[src/rtl/bridge_gate_scheduler.sv]
`default_nettype none
// ============================================================================
//  Module   : bridge_gate_scheduler
//  Purpose  : Half-bridge gate scheduler. Grants high-side / low-side gate
//             requests with mutual exclusion, dead-time insertion and a
//             minimum on-time. A shoot-through detection forces both gates
//             off for a retriggerable hold window; after FAULT_LIMIT faults
//             the block locks out until fault_clr.
//  Ports    : clk        - system clock, rising edge
//             rst_n      - asynchronous active-low reset
//             hi_req     - high-side on request (level)
//             lo_req     - low-side on request (level)
//             st_det     - shoot-through detected (level/pulse)
//             fault_clr  - clears lockout and fault count (1-cycle pulse)
//             hi_gate    - high-side gate drive (registered)
//             lo_gate    - low-side gate drive (registered)
//             conflict   - both requests present at a grant decision
//             fault      - high while the fault hold window is active
//             lockout    - high while locked out
//             fault_cnt  - saturating count of fault entries since last clear
//  Revision : 1.0 - initial release
// ============================================================================
module bridge_gate_scheduler #(
  parameter int CNT_W       = 8,
  parameter int DEADTIME    = 10,
  parameter int MIN_ON      = 4,
  parameter int FAULT_HOLD  = 200,
  parameter int FAULT_LIMIT = 3,
  parameter int FC_W        = 4
) (
  input  logic            clk,
  input  logic            rst_n,
  input  logic            hi_req,
  input  logic            lo_req,
  input  logic            st_det,
  input  logic            fault_clr,
  output logic            hi_gate,
  output logic            lo_gate,
  output logic            conflict,
  output logic            fault,
  output logic            lockout,
  output logic [FC_W-1:0] fault_cnt
);

  // --------------------------------------------------------------------------
  // State encoding
  // --------------------------------------------------------------------------
  localparam logic [2:0] S_DT    = 3'd0;
  localparam logic [2:0] S_IDLE  = 3'd1;
  localparam logic [2:0] S_HI_ON = 3'd2;
  localparam logic [2:0] S_LO_ON = 3'd3;
  localparam logic [2:0] S_FAULT = 3'd4;
  localparam logic [2:0] S_LOCK  = 3'd5;

  // --------------------------------------------------------------------------
  // Timer / counter constants
  // --------------------------------------------------------------------------
  localparam logic [CNT_W-1:0] TMR_ONE   = CNT_W'(1);
  localparam logic [CNT_W-1:0] TMR_MAX   = {CNT_W{1'b1}};
  localparam logic [CNT_W-1:0] DT_LAST   = CNT_W'(DEADTIME - 1);
  localparam logic [CNT_W-1:0] HOLD_LAST = CNT_W'(FAULT_HOLD - 1);
  localparam logic [CNT_W:0]   ON_ONE    = (CNT_W+1)'(1);
  localparam logic [CNT_W:0]   MIN_ON_W  = (CNT_W+1)'(MIN_ON);
  localparam logic [FC_W-1:0]  FC_ONE    = FC_W'(1);
  localparam logic [FC_W-1:0]  FC_MAX    = {FC_W{1'b1}};
  localparam logic [FC_W-1:0]  FC_LIMIT  = FC_W'(FAULT_LIMIT);

  // --------------------------------------------------------------------------
  // Internal state
  // --------------------------------------------------------------------------
  logic [2:0]       state;
  logic [2:0]       state_nxt;
  logic [CNT_W-1:0] timer;
  logic [CNT_W-1:0] timer_nxt;
  logic [CNT_W-1:0] timer_inc;
  logic [CNT_W:0]   on_cycles;
  logic             on_done;
  logic [FC_W-1:0]  cnt_nxt;
  logic [FC_W-1:0]  cnt_inc;
  logic             conflict_nxt;

  // Timer saturates instead of wrapping.
  assign timer_inc = (timer == TMR_MAX) ? timer : (timer + TMR_ONE);

  // The timer holds the number of completed on-cycles minus one while a gate
  // is high (it is zero on the entry edge), so the current decision edge
  // closes on-cycle number timer+1. Extra bit avoids overflow at saturation.
  assign on_cycles = {1'b0, timer} + ON_ONE;
  assign on_done   = (on_cycles >= MIN_ON_W);

  // Fault counter saturates at all-ones.
  assign cnt_inc = (fault_cnt == FC_MAX) ? fault_cnt : (fault_cnt + FC_ONE);

  // --------------------------------------------------------------------------
  // Next-state logic
  // --------------------------------------------------------------------------
  always_comb begin
    state_nxt    = state;
    timer_nxt    = timer_inc;
    cnt_nxt      = fault_cnt;
    conflict_nxt = 1'b0;

    if (st_det && (state != S_LOCK)) begin
      // Shoot-through has priority over every other event, including
      // fault_clr, requests and timer expiry. Re-entry from FAULT restarts
      // the hold window.
      state_nxt = S_FAULT;
      timer_nxt = '0;
      cnt_nxt   = cnt_inc;
    end else begin
      case (state)
        S_DT: begin
          if (fault_clr) begin
            cnt_nxt = '0;
          end
          if (timer == DT_LAST) begin
            state_nxt = S_IDLE;
            timer_nxt = '0;
          end
        end

        S_IDLE: begin
          if (fault_clr) begin
            cnt_nxt = '0;
          end
          if (hi_req && !lo_req) begin
            state_nxt = S_HI_ON;
            timer_nxt = '0;
          end else if (lo_req && !hi_req) begin
            state_nxt = S_LO_ON;
            timer_nxt = '0;
          end else if (hi_req && lo_req) begin
            conflict_nxt = 1'b1;
          end
        end

        S_HI_ON: begin
          if (fault_clr) begin
            cnt_nxt = '0;
          end
          // lo_req is deliberately not looked at while high side is on.
          if (on_done && !hi_req) begin
            state_nxt = S_DT;
            timer_nxt = '0;
          end
        end

        S_LO_ON: begin
          if (fault_clr) begin
            cnt_nxt = '0;
          end
          if (on_done && !lo_req) begin
            state_nxt = S_DT;
            timer_nxt = '0;
          end
        end

        S_FAULT: begin
          // fault_clr has no effect inside the hold window.
          if (timer == HOLD_LAST) begin
            state_nxt = (fault_cnt >= FC_LIMIT) ? S_LOCK : S_DT;
            timer_nxt = '0;
          end
        end

        S_LOCK: begin
          timer_nxt = timer;
          if (fault_clr) begin
            state_nxt = S_DT;
            timer_nxt = '0;
            cnt_nxt   = '0;
          end
        end

        default: begin
          // Illegal encoding: fall back to the safe dead-time state.
          state_nxt = S_DT;
          timer_nxt = '0;
        end
      endcase
    end
  end

  // --------------------------------------------------------------------------
  // State and registered outputs. Gates are decoded from a single next-state
  // value, so both can never be high in the same cycle.
  // --------------------------------------------------------------------------
  always_ff @(posedge clk or negedge rst_n) begin
    if (!rst_n) begin
      state     <= S_DT;
      timer     <= '0;
      fault_cnt <= '0;
      hi_gate   <= 1'b0;
      lo_gate   <= 1'b0;
      conflict  <= 1'b0;
      fault     <= 1'b0;
      lockout   <= 1'b0;
    end else begin
      state     <= state_nxt;
      timer     <= timer_nxt;
      fault_cnt <= cnt_nxt;
      hi_gate   <= (state_nxt == S_HI_ON);
      lo_gate   <= (state_nxt == S_LO_ON);
      conflict  <= conflict_nxt;
      fault     <= (state_nxt == S_FAULT);
      lockout   <= (state_nxt == S_LOCK);
    end
  end

endmodule
`default_nettype wire

[config.mk]
export PLATFORM = ihp-sg13g2
export DESIGN_NAME = bridge_gate_scheduler
export DESIGN_NICKNAME = d
export VERILOG_FILES = /design/src/rtl/bridge_gate_scheduler.sv
export SDC_FILE = /design/constraint.sdc
export NUM_CORES = 1
export LEC_CHECK = 0
export BUFFER_PORTS_ARGS = -buffer_cell sg13g2_buf_1
export CAP_MARGIN = 20
export CORE_ASPECT_RATIO = 1.1
export CORE_MARGIN = 20
export CORE_UTILIZATION = 48
export CTS_BUF_LIST = sg13g2_buf_4 sg13g2_buf_8
export CTS_CLUSTER_SIZE = 6
export DETAILED_ROUTE_END_ITERATION = 6
export PLACE_DENSITY = 0.69
export SETUP_SLACK_MARGIN = 0.2
export SLEW_MARGIN = 5
export SYNTH_ARGS = -nofsm -noshare
export SYNTH_HDL_FRONTEND = slang
export SYNTH_SLANG_ARGS = --single-unit
[constraint.sdc]
create_clock -name clk -period 1.39 [get_ports clk]
set_input_delay 0.278 -clock clk [delete_from_list [all_inputs] [get_ports clk]]
set_output_delay 0.278 -clock clk [all_outputs]
set_load 0.02 [all_outputs]
==> out/qor.log, run 1 <==
INFO  synthesis      synth_simple_gate_area_share=34.5%
INFO  power          seq_power_share=67.5%
INFO  power          total_leakage_power=147nW
INFO  route          drt-wirelength-per-cell=22.6µm
INFO  power          p_per_area=495mW/mm²
INFO  synthesis      dominantRegCellSynth=sg13g2_dfrbpq_1
INFO  power          peakVddDrop=0.00472V
INFO  clocking       holdBufCountCts=0
INFO  route          metal2Wirelength=2.35mm
INFO  synthesis      post-synth-top-area-cell=sg13g2_dfrbpq_1
INFO  clocking       cts.path.max_buffers=2
INFO  floorplanning  start_util=50.6%
INFO  timing         timing.final.crit_period=1.12ns
INFO  timing         max_freq=897MHz
INFO  synthesis      synthDominantCellAreaShare=39.9%
INFO  synthesis      synth.yosys.warnings=1
INFO  timing         fin_setup_tns=0ns
INFO  hold_path      min-delay-path-class=flop to flop
INFO  route          drtPass1Iterations=4
INFO  place          pre_cts_ws=0.152ns
INFO  clocking       cts_inserted_buffers=5
INFO  floorplanning  core_area=0.00486mm²
INFO  finish         mostFrequentLayoutCell=sg13g2_buf_1
INFO  route          drcViolationCount=0
INFO  timing         fin_worst_skew=0.00637ns
INFO  global_routing number_of_antenna_violations_at_the_first_check_in_global_routing=0
INFO  timing         tightestPinTransition=0.248ns
INFO  route          via_per_inst=6.55
INFO  hold_path      hold_path_depth=1
INFO  worst_setup_path r2r.worst_path.cells=5
INFO  synthesis      synth.mux.area_fraction=0.738%
INFO  global_routing largest_net_degree_at_the_start_of_global_routing=9
INFO  timing         number_of_pins_with_negative_max_slew_slack_in_the_final_report=0
INFO  synthesis      synthesis.instances=169
INFO  synthesis      synth_seq_area_share=39.9%
INFO  floorplanning  fp-row-count=19
INFO  route          drt_initial_violations=98
INFO  floorplanning  chipHeight=115µm
INFO  clocking       clock_tree.root_cell=sg13g2_buf_4
INFO  clocking       cts_htree_levels=2
INFO  route          routed-via-count=1304
INFO  synthesis      avgSynthCellArea=14.5µm²
INFO  job            max-cap-violations=0
INFO  finish         area_growth=8.86%
INFO  floorplanning  fp.dieArea=0.0125mm²
INFO  timing         final_min_period_over_clock_period=80.2%
INFO  global_routing wire_length_of_the_first_global_routing_pass=7.24mm
INFO  worst_setup_path critPathLaunchType=flop
INFO  route          routed-wl-metal4=228µm
INFO  synthesis      postSynthRegisterBits=20
INFO  finish         highest_count_cells_in_the_layout_ignoring_fill_and_taps=sg13g2_buf_1 (28), sg13g2_o21ai_1 (22), sg13g2_nand2_1 (15), sg13g2_dfrbpq_1 (15), sg13g2_inv_1 (13)
INFO  global_routing overflow=0
INFO  finish         post_route_cells_drive_above_1_share=12.6%
INFO  route          route.final.wire_length=4.49mm
INFO  power          internal_power=1.04mW
INFO  timing         finalHoldViolCount=0
INFO  floorplanning  ios=15
INFO  finish         stdcell_area=0.00268mm²
INFO  power          p_sw=0.282mW
INFO  worst_setup_path criticalPathCategory=flop to flop
INFO  clocking       clock_latency_at_the_later_pin_of_the_worst_skew_pair=0.19ns
INFO  floorplanning  n_tap_cell=0
INFO  place          sum_of_net_half_perimeters_after_detailed_placement=3.38mm
INFO  synthesis      synth_compound_area_share=17.1%
INFO  floorplanning  width_of_the_chip=108µm
INFO  timing         rsz0062_at_grt=no
INFO  synthesis      combinational_family_with_the_most_area_after_synthesis=simple AND/OR/NAND/NOR gates
INFO  timing         timing.slew.headroom=90.1%
INFO  worst_setup_path setup.worst_path.end_class=flop
INFO  place          global_placement_routability_congestion=0.492
INFO  synthesis      post_synth_instance_area=0.00246mm²
INFO  clocking       clkSlewWorstSetupHoldPaths=0.04ns
INFO  place          port_buffers=14
INFO  worst_setup_path worst_ep_arrival_time=1.16ns
INFO  global_routing grt_pass1_vias=1200
INFO  outcome        status=complete, no violations
INFO  route          drtAntennaViolNets=0
INFO  worst_setup_path worst-r2r-setup-slack=0.27ns
INFO  clocking       clock-sinks=20
INFO  global_routing all_layer_global_routing_usage=5.21%
INFO  finish         insertedDiodeCount=0
INFO  timing         layout_setup_ws=0.275ns
INFO  synthesis      netlist-cell-type-count=32
INFO  power          switching_share=21.3%
INFO  worst_setup_path cp_data_required_time=1.44ns
INFO  synthesis      synth_xor_area_share=1.18%
INFO  timing         max_fanout_violation_count=0
INFO  power          power.clock.fraction=19.4%
INFO  worst_setup_path crit_path_max_fo=6
INFO  timing         final.hold.worst_slack=0.339ns
INFO  synthesis      synth.top_cells.by_area=sg13g2_dfrbpq_1 (40%), sg13g2_o21ai_1 (8.1%), sg13g2_nand2_1 (4.4%), sg13g2_nand3_1 (3.7%), sg13g2_a221oi_1 (3.5%)
INFO  finish         design.final.nets=207
INFO  place          placedInstanceArea=0.00254mm²
INFO  power          power.combinational.fraction=13.1%
INFO  route          dr_wl_metal3=1.92mm
INFO  timing         finalSetupViolations=0
INFO  clocking       clock_tree_from_tritoncts=built
INFO  synthesis      synth_nets=175
-- layout make-up --
type	instances	area (µm²)
fill	277	2180
multi-input combinational	131	1320
sequential	20	989
timing repair buffer	30	227
clock buffer	5	72.6
inverter	13	70.8
-- cell families after synthesis --
group,count (synthesis)
simple gates,87
flops,20
mux,1
compound gates,41
buf+inv,18
xor+xnor,2
-- power groups by stage --
stage          Combinational (mW)  Clock (mW)  Sequential (mW)
2_1_floorplan              0.0908           0            0.919
3_3_place_gp                0.172           0            0.897
3_5_place_dp                0.176           0            0.900
4_1_cts                     0.176       0.267            0.892
5_1_grt                     0.196       0.290            0.899
6_report                    0.174       0.257            0.894
-- final timing paths --
path	start	to
max in group asynchronous	rst_n	lo_gate
setup reg to reg	state[1]	timer[3]
setup / recovery	state[1]	timer[3]
hold reg to reg	fault_cnt[1]	fault_cnt[1]
min in group asynchronous	rst_n	fault_cnt[1]
hold / removal	fault_cnt[1]	fault_cnt[1]
-- what timing repair did --
item,in CTS,in global routing
setup buffers,0,6
endpoints found under the setup margin,0,16
resized for setup,0,7
-- critical path: stages, from the launching register on --
cell             delay (ns)
sg13g2_dfrbpq_2        0.22
sg13g2_nor2b_1         0.18
sg13g2_nand4_1         0.14
sg13g2_nor3_1          0.23
sg13g2_nor4_1          0.12
sg13g2_a221oi_1        0.09
-- metrics by stage --
step	power [mW]	utilization, %	std cells
6_report	1.32	55.1	199
4_1_cts	1.33	53.8	193
5_1_grt	1.38	55.1	199
3_3_place_gp	1.07	52.3	188
3_5_place_dp	1.08	52.3	188
2_1_floorplan	1.01	-	169
-- Yosys cell counts (3+ instances only) --
cell type	count
sg13g2_o21ai_1	22
sg13g2_dfrbpq_1	20
sg13g2_nand2_1	15
sg13g2_inv_1	13
sg13g2_nand3_1	10
sg13g2_nor2_1	10
sg13g2_a21oi_1	9
sg13g2_and2_1	8
sg13g2_a221oi_1	6
sg13g2_nor3_1	6
sg13g2_nor2_2	5
sg13g2_nand2b_1	4
sg13g2_nor2b_1	4
sg13g2_nor4_1	4
sg13g2_a21o_1	3
sg13g2_buf_4	3
sg13g2_nand4_1	3
sg13g2_or2_1	3
-- flip-flops by register name (all words and copies together), names as in the netlist --
name and flops:
hi_gate 1, fault_cnt 4, lo_gate 1, state 3, fault 1, timer 8, conflict 1, lockout 1
-- routing by layer --
layer	track usage, %	vias up	part of all wire (%)
Metal1	-	675	-
Metal2	14.5	578	52
Metal3	7.49	51	43
Metal4	0	0	5.1
Metal5	0	-	0
(Power assumes the default switching activity.)
==> run 2, diff against run 1 <==
--- a/config.mk
+++ b/config.mk
@@ -13,7 +13,7 @@
 export CTS_BUF_LIST = sg13g2_buf_4 sg13g2_buf_8
 export CTS_CLUSTER_SIZE = 6
 export DETAILED_ROUTE_END_ITERATION = 6
-export PLACE_DENSITY = 0.69
+export PLACE_DENSITY = 0.72
 export SETUP_SLACK_MARGIN = 0.2
 export SLEW_MARGIN = 5
 export SYNTH_ARGS = -nofsm -noshare
==> constraint.sdc (replaced) <==
create_clock -name clk -period 1 [get_ports clk]
set_input_delay 0.2 -clock clk [delete_from_list [all_inputs] [get_ports clk]]
set_output_delay 0.2 -clock clk [all_outputs]
set_load 0.02 [all_outputs]
==> run 2 against run 1 <==
The run now ends with negative setup slack unresolved; wire length up 29%; flip-flop and latch count unchanged; register-to-register slack got worse by 0.40 ns; power increased by 47%; critical endpoint unchanged; largest power group unchanged.
==> out/qor.log, run 2 (synthesis gave the netlist of run 1 again) <==
INFO  timing         max_fanout_violation_count=0 [unchanged]
INFO  floorplanning  chipHeight=115µm [unchanged]
INFO  finish         mostFrequentLayoutCell=sg13g2_buf_1
INFO  place          global_placement_routability_congestion=0.496 [+0.81%]
INFO  clocking       clkSlewWorstSetupHoldPaths=0.04ns [about the same]
INFO  timing         timing.slew.headroom=91.8% [+1.7 points]
INFO  finish         fillerInstances=232 [-16%]
INFO  global_routing largest_net_degree_at_the_start_of_global_routing=9 [unchanged]
INFO  clocking       clock-sinks=20 [unchanged]
INFO  route          route.final.wire_length=5.80mm [+29%]
INFO  worst_setup_path reg2reg_from=timer[4]
INFO  worst_setup_path worst-r2r-setup-slack=-0.13ns [-0.40 ns]
INFO  global_routing all_layer_global_routing_usage=6.44% [+1.2 points]
INFO  global_routing number_of_antenna_violations_at_the_first_check_in_global_routing=0 [unchanged]
INFO  clocking       cts.path.max_buffers=2 [unchanged]
INFO  clocking       clock_tree_from_tritoncts=built
INFO  finish         insertedDiodeCount=0 [unchanged]
INFO  timing         final_min_period_over_clock_period=113% [+33 points]
INFO  route          metal2Wirelength=2.96mm [+26%]
INFO  finish         largest_register_ff_count=8 [unchanged]
INFO  finish         highest_count_cells_in_the_layout_ignoring_fill_and_taps=sg13g2_buf_1 (59), sg13g2_o21ai_1 (22), sg13g2_buf_2 (16)
INFO  power          total_leakage_power=119nW [-19%]
INFO  finish         max_flop_register=timer
INFO  power          p_per_area=588mW/mm² [+19%]
INFO  hold_path      min-delay-path-class=primary input to async pin
INFO  job            max-cap-violations=0 [unchanged]
INFO  worst_setup_path r2r.worst_path.cells=7 [+2]
INFO  route          routed-wl-metal4=671µm [+190%]
INFO  global_routing grt_pass1_vias=1470 [+23%]
INFO  floorplanning  fp.dieArea=0.0125mm² [unchanged]
INFO  power          peakVddDrop=0.00884V [+87%]
INFO  route          drtAntennaViolNets=0 [unchanged]
INFO  floorplanning  n_tap_cell=0 [unchanged]
INFO  place          sum_of_net_half_perimeters_after_detailed_placement=4.10mm [+21%]
INFO  route          routed-via-count=1579 [+21%]
INFO  timing         fin_worst_skew=0.00413ns [-0.00224 ns]
INFO  worst_setup_path crit_path_max_fo=4 [-2]
INFO  clocking       cts_inserted_buffers=5 [unchanged]
INFO  finish         finish.cell_count_without_fillers=255 [+28%]
INFO  timing         tightestPinTransition=0.206ns [-0.0421 ns]
INFO  timing         layout_setup_ws=-0.128ns [-0.402 ns]
INFO  finish         area_growth=35.1%
INFO  outcome        violations=negative setup slack
INFO  clocking       clock_latency_at_the_later_pin_of_the_worst_skew_pair=0.19ns [about the same]
INFO  place          post-place-cells=224 [+19%]
INFO  floorplanning  ios=15 [unchanged]
INFO  finish         post_route_cells_drive_above_1_share=28.6% [+16 points]
INFO  clocking       cts_htree_levels=2 [unchanged]
INFO  finish         largest_registers=timer x8, fault_cnt x4, state x3
INFO  timing         number_of_pins_with_negative_max_slew_slack_in_the_final_report=0 [unchanged]
INFO  global_routing wire_length_of_the_first_global_routing_pass=8.84mm [+22%]
INFO  worst_setup_path worst_ep_arrival_time=1.17ns [about the same]
INFO  floorplanning  width_of_the_chip=108µm [unchanged]
INFO  outcome        status=complete, but fails checks
INFO  worst_setup_path setup.worst_path.end=timer[3]
INFO  timing         final.hold.worst_slack=0.305ns [-0.0338 ns]
INFO  route          drcViolationCount=0 [unchanged]
INFO  floorplanning  core_area=0.00486mm² [unchanged]
INFO  route          via_per_inst=6.19 [-5.5%]
INFO  route          dr_wl_metal3=2.13mm [+11%]
INFO  worst_setup_path setup.worst_path.end_class=flop
INFO  global_routing overflow=0 [unchanged]
INFO  timing         rsz0062_at_grt=yes
INFO  worst_setup_path criticalPathCategory=flop to flop
INFO  clocking       clock_tree.root_cell=sg13g2_buf_4
INFO  finish         design.final.nets=260 [+26%]
INFO  route          drtPass1Iterations=4 [unchanged]
INFO  worst_setup_path cp_data_required_time=1.05ns [-0.39 ns]
INFO  timing         fin_setup_tns=-0.976ns [-0.976 ns]
INFO  route          drt-wirelength-per-cell=22.7µm [+0.63%]
INFO  timing         finalHoldViolCount=0 [unchanged]
INFO  clocking       holdBufCountCts=0 [unchanged]
INFO  timing         finalSetupViolations=14 [+14]
INFO  worst_setup_path critPathLaunchType=flop
INFO  floorplanning  start_util=50.6% [unchanged]
INFO  worst_setup_path rr_endpoint=timer[3]
INFO  route          drt_initial_violations=151 [+54%]
INFO  timing         timing.final.crit_period=1.13ns [+0.0124 ns]
INFO  place          port_buffers=14 [unchanged]
INFO  worst_setup_path critPathLaunch=timer[4]
INFO  timing         max_freq=887MHz [-1.1%]
INFO  floorplanning  fp-row-count=19 [unchanged]
==> run 2: changes by cell type in the layout (fill, tap and decap cells not counted), moves of 4 or more <==
cell	previous run	this run
sg13g2_buf_2	1	16
sg13g2_a21oi_2	1	7
sg13g2_buf_1	28	59
sg13g2_buf_8	0	5
sg13g2_nor4_2	2	6
sg13g2_dfrbpq_1	15	8
sg13g2_nor4_1	4	0
sg13g2_dfrbpq_2	5	12
sg13g2_a21oi_1	9	3
==> run 2: per-stage QoR <==
stage          utilization, %  setup WS, ns  total power [mW]  cell area [µm²]
2_1_floorplan               -        0.0413              1.43             2550
3_3_place_gp             59.8       -0.0667              1.52             2910
3_5_place_dp             59.8       -0.0958              1.53             2910
4_1_cts                  65.4       -0.0769              1.94             3180
5_1_grt                  68.3        -0.203              2.04             3320
6_report                 68.3        -0.128              1.95             3320
==> run 2: area by class of cell <==
type                    count  area, µm²  area share [%]
clock buffers               5       72.6            2.18
multi-input cells         131       1420            42.9
flip-flops and latches     20       1000            30.1
inverters                  13       72.6            2.18
clock inverters             3       16.3           0.492
repair buffers             83        735            22.1
==> run 2: metal layers <==
metal	track usage, %	share of wire (%)
Metal3	8.34	37
Metal5	0	0.59
Metal2	18.6	51
Metal4	0.785	12
==> run 2: report_power, final <==
group | internal (mW) | switching (mW) | total, mW
clock | 0.193 | 0.189 | 0.382
combinational | 0.134 | 0.188 | 0.322
sequential | 1.18 | 0.0690 | 1.25
==> run 2: worst min-delay path by stage <==
stage / end / depth (start not counted) / slack (ns)
3_3_place_gp: fault_cnt[1] / 1 / 0.31
3_5_place_dp: fault_cnt[1] / 1 / 0.32
4_1_cts: timer[1] / 1 / 0.30
2_1_floorplan: timer[4] / 2 / 0.29
6_report: timer[3] / 1 / 0.31
5_1_grt: timer[1] / 1 / 0.31
==> run 2: repair_timing <==
item | in CTS | in global routing
cloned | 0 | 0
resized for setup | 15 | 15
setup buffers | 13 | 10
pin swaps | 23 | 20
endpoints found under the setup margin | 21 | 22
hold endpoints to repair | 0 | 0
==> run 2: critical path, cell delays in order, from the launching register on <==
cell	delay (ns)
sg13g2_dfrbpq_2	0.19
sg13g2_buf_1	0.07
sg13g2_nor2_2	0.11
sg13g2_nand4_1	0.18
sg13g2_nor3_2	0.12
sg13g2_buf_1	0.14
sg13g2_nor4_2	0.07
sg13g2_a221oi_1	0.09
==> run 3, diff against run 2 <==
--- a/config.mk
+++ b/config.mk
@@ -5,6 +5,7 @@
 export SDC_FILE = /design/constraint.sdc
 export NUM_CORES = 1
 export LEC_CHECK = 0
+export ABC_AREA = 1
 export BUFFER_PORTS_ARGS = -buffer_cell sg13g2_buf_1
 export CAP_MARGIN = 20
 export CORE_ASPECT_RATIO = 1.1
@@ -13,7 +14,7 @@
 export CTS_BUF_LIST = sg13g2_buf_4 sg13g2_buf_8
 export CTS_CLUSTER_SIZE = 6
 export DETAILED_ROUTE_END_ITERATION = 6
-export PLACE_DENSITY = 0.72
+export PLACE_DENSITY = 0.73
 export SETUP_SLACK_MARGIN = 0.2
 export SLEW_MARGIN = 5
 export SYNTH_ARGS = -nofsm -noshare
==> run 3 against run 2 <==
The run still ends with negative setup slack unresolved; non-clock buffer count is 27 lower; critical path depth stayed put; power is 1.1% lower; synthesized cell count is 12% lower; synthesized area is 16% lower; register-to-register slack better by 0.05 ns; critical path type unchanged; critical endpoint unchanged; largest cell class unchanged; largest power group unchanged; highest routed layer is now Metal4.
==> out/qor.log, run 3 <==
INFO  outcome        status=complete, but fails checks
INFO  outcome        violations=negative setup slack
INFO  floorplanning  width_of_the_chip=102µm [-5.4%]
INFO  synthesis      postSynthRegisterBits=20 [unchanged]
INFO  timing         finalSetupViolations=13 [-1]
INFO  global_routing number_of_antenna_violations_at_the_first_check_in_global_routing=0 [unchanged]
INFO  clocking       clock_tree.root_cell=sg13g2_buf_4
INFO  global_routing wire_length_of_the_first_global_routing_pass=6.75mm [-24%]
INFO  finish         max_flop_register=timer
INFO  route          drtPass1Iterations=4 [unchanged]
INFO  floorplanning  n_tap_cell=0 [unchanged]
INFO  worst_setup_path r2r.worst_path.cells=7 [unchanged]
INFO  floorplanning  fp-row-count=17 [-2]
INFO  clocking       cts_htree_levels=2 [unchanged]
INFO  synthesis      synth_seq_area_share=47.7% [+7.9 points]
INFO  synthesis      avgSynthCellArea=13.8µm² [-5.2%]
INFO  worst_setup_path critical-path-top-delay-family=simple AND/OR/NAND/NOR gates
INFO  timing         max_freq=929MHz [+4.7%]
INFO  synthesis      synthesis.instances=149 [-12%]
INFO  place          sum_of_net_half_perimeters_after_detailed_placement=3.09mm [-25%]
INFO  timing         rsz0062_at_grt=yes
INFO  finish         insertedDiodeCount=0 [unchanged]
INFO  clocking       cts.path.max_buffers=2 [unchanged]
INFO  place          pre_cts_ws=-0.0650ns [+0.0308 ns]
INFO  clocking       clock_tree_from_tritoncts=built
INFO  synthesis      post_synth_instance_area=0.00205mm² [-16%]
INFO  timing         final_min_period_over_clock_period=108% [-5.1 points]
INFO  finish         post_route_cells_drive_above_1_share=31.0% [+2.4 points]
INFO  finish         finish.cell_count_without_fillers=213 [-16%]
INFO  floorplanning  core_area=0.00398mm² [-18%]
INFO  power          p_sw=0.428mW [-4.1%]
INFO  clocking       holdBufCountCts=0 [unchanged]
INFO  timing         fin_worst_skew=0.00370ns [-0.000428 ns]
INFO  power          peakVddDrop=0.00721V [-18%]
INFO  route          drcViolationCount=0 [unchanged]
INFO  worst_setup_path setup.worst_path.end_class=flop
INFO  clocking       clock-sinks=20 [unchanged]
INFO  finish         largest_registers=timer x8, fault_cnt x4, state x3
INFO  global_routing overflow=0 [unchanged]
INFO  place          global_placement_routability_congestion=0.471 [-5.2%]
INFO  worst_setup_path cell_with_the_largest_stage_delay_on_the_worst_path=sg13g2_dfrbpq_2
INFO  hold_path      min-delay-path-class=primary input to flop
INFO  worst_setup_path timing.critical_path.cells=nor2_2 > buf_1 > nand4_1 > nand2_1 > nand4_1 > nand2_2 > o21ai_1
INFO  synthesis      synth.top_cells.by_area=sg13g2_dfrbpq_1 (48%), sg13g2_nand2_1 (11%), sg13g2_nand3_1 (6.2%), sg13g2_inv_1 (5.3%), sg13g2_nor2_1 (4.9%)
INFO  route          drt_initial_violations=57 [-62%]
INFO  finish         area_growth=34.4%
INFO  timing         number_of_pins_with_negative_max_slew_slack_in_the_final_report=0 [unchanged]
INFO  worst_setup_path criticalPathCategory=flop to flop
INFO  synthesis      synth.top_cells.by_count=sg13g2_nand2_1 (30), sg13g2_dfrbpq_1 (20), sg13g2_inv_1 (20)
INFO  route          drtAntennaViolNets=0 [unchanged]
INFO  finish         design.final.nets=218 [-16%]
INFO  hold_path      hold_path_end=fault_cnt[3]
INFO  synthesis      netlist-cell-type-count=20 [-38%]
INFO  place          port_buffers=14 [unchanged]
INFO  synthesis      dominantRegCellSynth=sg13g2_dfrbpq_1
INFO  timing         timing.slew.headroom=91.2% [-0.61 points]
INFO  hold_path      hp-start=fault_clr
INFO  worst_setup_path worst-r2r-setup-slack=-0.08ns [+0.05 ns]
INFO  timing         fin_setup_tns=-0.446ns [+0.530 ns]
INFO  worst_setup_path rr_endpoint=timer[3]
INFO  worst_setup_path cp.buffers_inverters=1 [-1]
INFO  timing         layout_setup_ws=-0.0767ns [+0.0511 ns]
INFO  hold_path      hold_path_depth=2
INFO  timing         finalHoldViolCount=0 [unchanged]
INFO  finish         mostFrequentLayoutCell=sg13g2_buf_1
INFO  power          seq_power_share=64.4% [+0.5 points]
INFO  synthesis      synth.yosys.warnings=1 [unchanged]
INFO  timing         tightestPinTransition=0.222ns [+0.0152 ns]
INFO  worst_setup_path crit_path_max_fo=3 [-1]
INFO  power          post-layout-total-power=1.93mW [-1.1%]
INFO  timing         timing.final.crit_period=1.08ns [-0.0511 ns]
INFO  place          post-place-cells=190 [-15%]
INFO  power          total_leakage_power=95.4nW [-20%]
INFO  finish         highest_count_cells_in_the_layout_ignoring_fill_and_taps=sg13g2_buf_1 (47), sg13g2_nand2_1 (22), sg13g2_inv_1 (18)
INFO  power          internal_power=1.50mW [-0.26%]
INFO  worst_setup_path path_common_cell=sg13g2_nand4_1
INFO  finish         largest_register_ff_count=8 [unchanged]
INFO  global_routing all_layer_global_routing_usage=5.39% [-1.0 points]
INFO  worst_setup_path critPathLaunchType=flop
INFO  worst_setup_path cpPeakStageDelay=0.19ns [about the same]
INFO  synthesis      synth_nets=155 [-11%]
INFO  clocking       clkSlewWorstSetupHoldPaths=0.04ns [about the same]
INFO  floorplanning  chipHeight=109µm [-5.6%]
INFO  floorplanning  fp.dieArea=0.0111mm² [-11%]
INFO  global_routing largest_net_degree_at_the_start_of_global_routing=9 [unchanged]
INFO  power          p_per_area=700mW/mm² [+19%]
INFO  synthesis      post-synth-top-area-cell=sg13g2_dfrbpq_1
INFO  worst_setup_path reg2reg_from=timer[5]
INFO  worst_setup_path worst_ep_arrival_time=1.15ns [-0.02 ns]
INFO  worst_setup_path cp_data_required_time=1.07ns [+0.02 ns]
INFO  job            max-cap-violations=0 [unchanged]
INFO  clocking       clock_latency_at_the_later_pin_of_the_worst_skew_pair=0.18ns [about the same]
INFO  timing         max_fanout_violation_count=0 [unchanged]
INFO  global_routing grt_pass1_vias=1129 [-23%]
INFO  route          routed-via-count=1188 [-25%]
INFO  power          power.combinational.fraction=16.4% [about the same]
INFO  route          via_per_inst=5.58 [-9.9%]
INFO  synthesis      synthDominantCellAreaShare=47.7% [+7.9 points]
INFO  route          drt-wirelength-per-cell=19.2µm [-16%]
INFO  synthesis      post-synth-top-count-cell=sg13g2_nand2_1
INFO  floorplanning  ios=15 [unchanged]
INFO  power          switching_share=22.1% [-0.68 points]
INFO  route          route.final.wire_length=4.08mm [-30%]
INFO  power          power.clock.fraction=19.2% [-0.4 points]
INFO  clocking       cts_inserted_buffers=5 [unchanged]
INFO  floorplanning  start_util=51.6% [+1.0 points]
## run 3: layout make-up
class                           count  area [µm²]
Sequential cell                    20        1000
Fill cell                         190        1220
Clock buffer                        5        72.6
Clock inverter                      3        16.3
Multi-Input combinational cell    108        1080
Timing Repair Buffer               56         457
Inverter                           21         136
## run 3: metal layers
metal	global-route usage, %	up-vias	routed length, µm
Metal5	0	-	0
Metal4	0	0	169
Metal3	7.77	36	1590
Metal2	14.7	522	2330
Metal1	-	630	-
## run 3: cells by family (layout without fill, tap and decap cells)
group | Yosys count | count (layout) | synth area share, %
AOI/OAI and AO/OA | 18 | 18 | 8.39
xor gates and xnor gates | 3 | 3 | 2.12
buffers and inverters | 21 | 85 | 5.65
DFF | 20 | 20 | 47.7
and+or+nand+nor | 87 | 87 | 36.1
## run 3: timing repair
item | 4_1_cts | 5_1_grt
setup buffers | 12 | 3
resized for setup | 17 | 10
pin swaps | 17 | 13
endpoints found under the setup margin | 19 | 20
## run 3: how the worst max path moves through the flow
| stage | startpoint | end | slack, ns | cells past startpoint |
|---|---|---|---|---|
| floorplan | timer[0] | timer[1] | 0.01 | 8 |
| global placement | timer[5] | timer[2] | -0.02 | 10 |
| detailed placement | timer[5] | timer[5] | -0.07 | 10 |
| CTS | timer[4] | lockout | -0.03 | 8 |
| global route | timer[5] | timer[3] | -0.15 | 9 |
| finish | timer[5] | timer[3] | -0.08 | 7 |
## run 3: metrics by stage
step,util [%],instance area [µm²],hold slack (ns)
2_1_floorplan,-,2130,0.279
3_3_place_gp,61.3,2440,0.293
3_5_place_dp,61.3,2440,0.297
4_1_cts,67.4,2680,0.202
5_1_grt,69.4,2760,0.212
6_report,69.4,2760,0.211
## run 3: power by group through the flow
stage	clock [mW]	sequential [mW]	combinational, mW
after CTS	0.387	1.24	0.304
after detailed placement	0	1.25	0.273
final	0.370	1.24	0.318
after floorplan	0	1.29	0.126
after global routing	0.419	1.25	0.351
after global placement	0	1.24	0.267
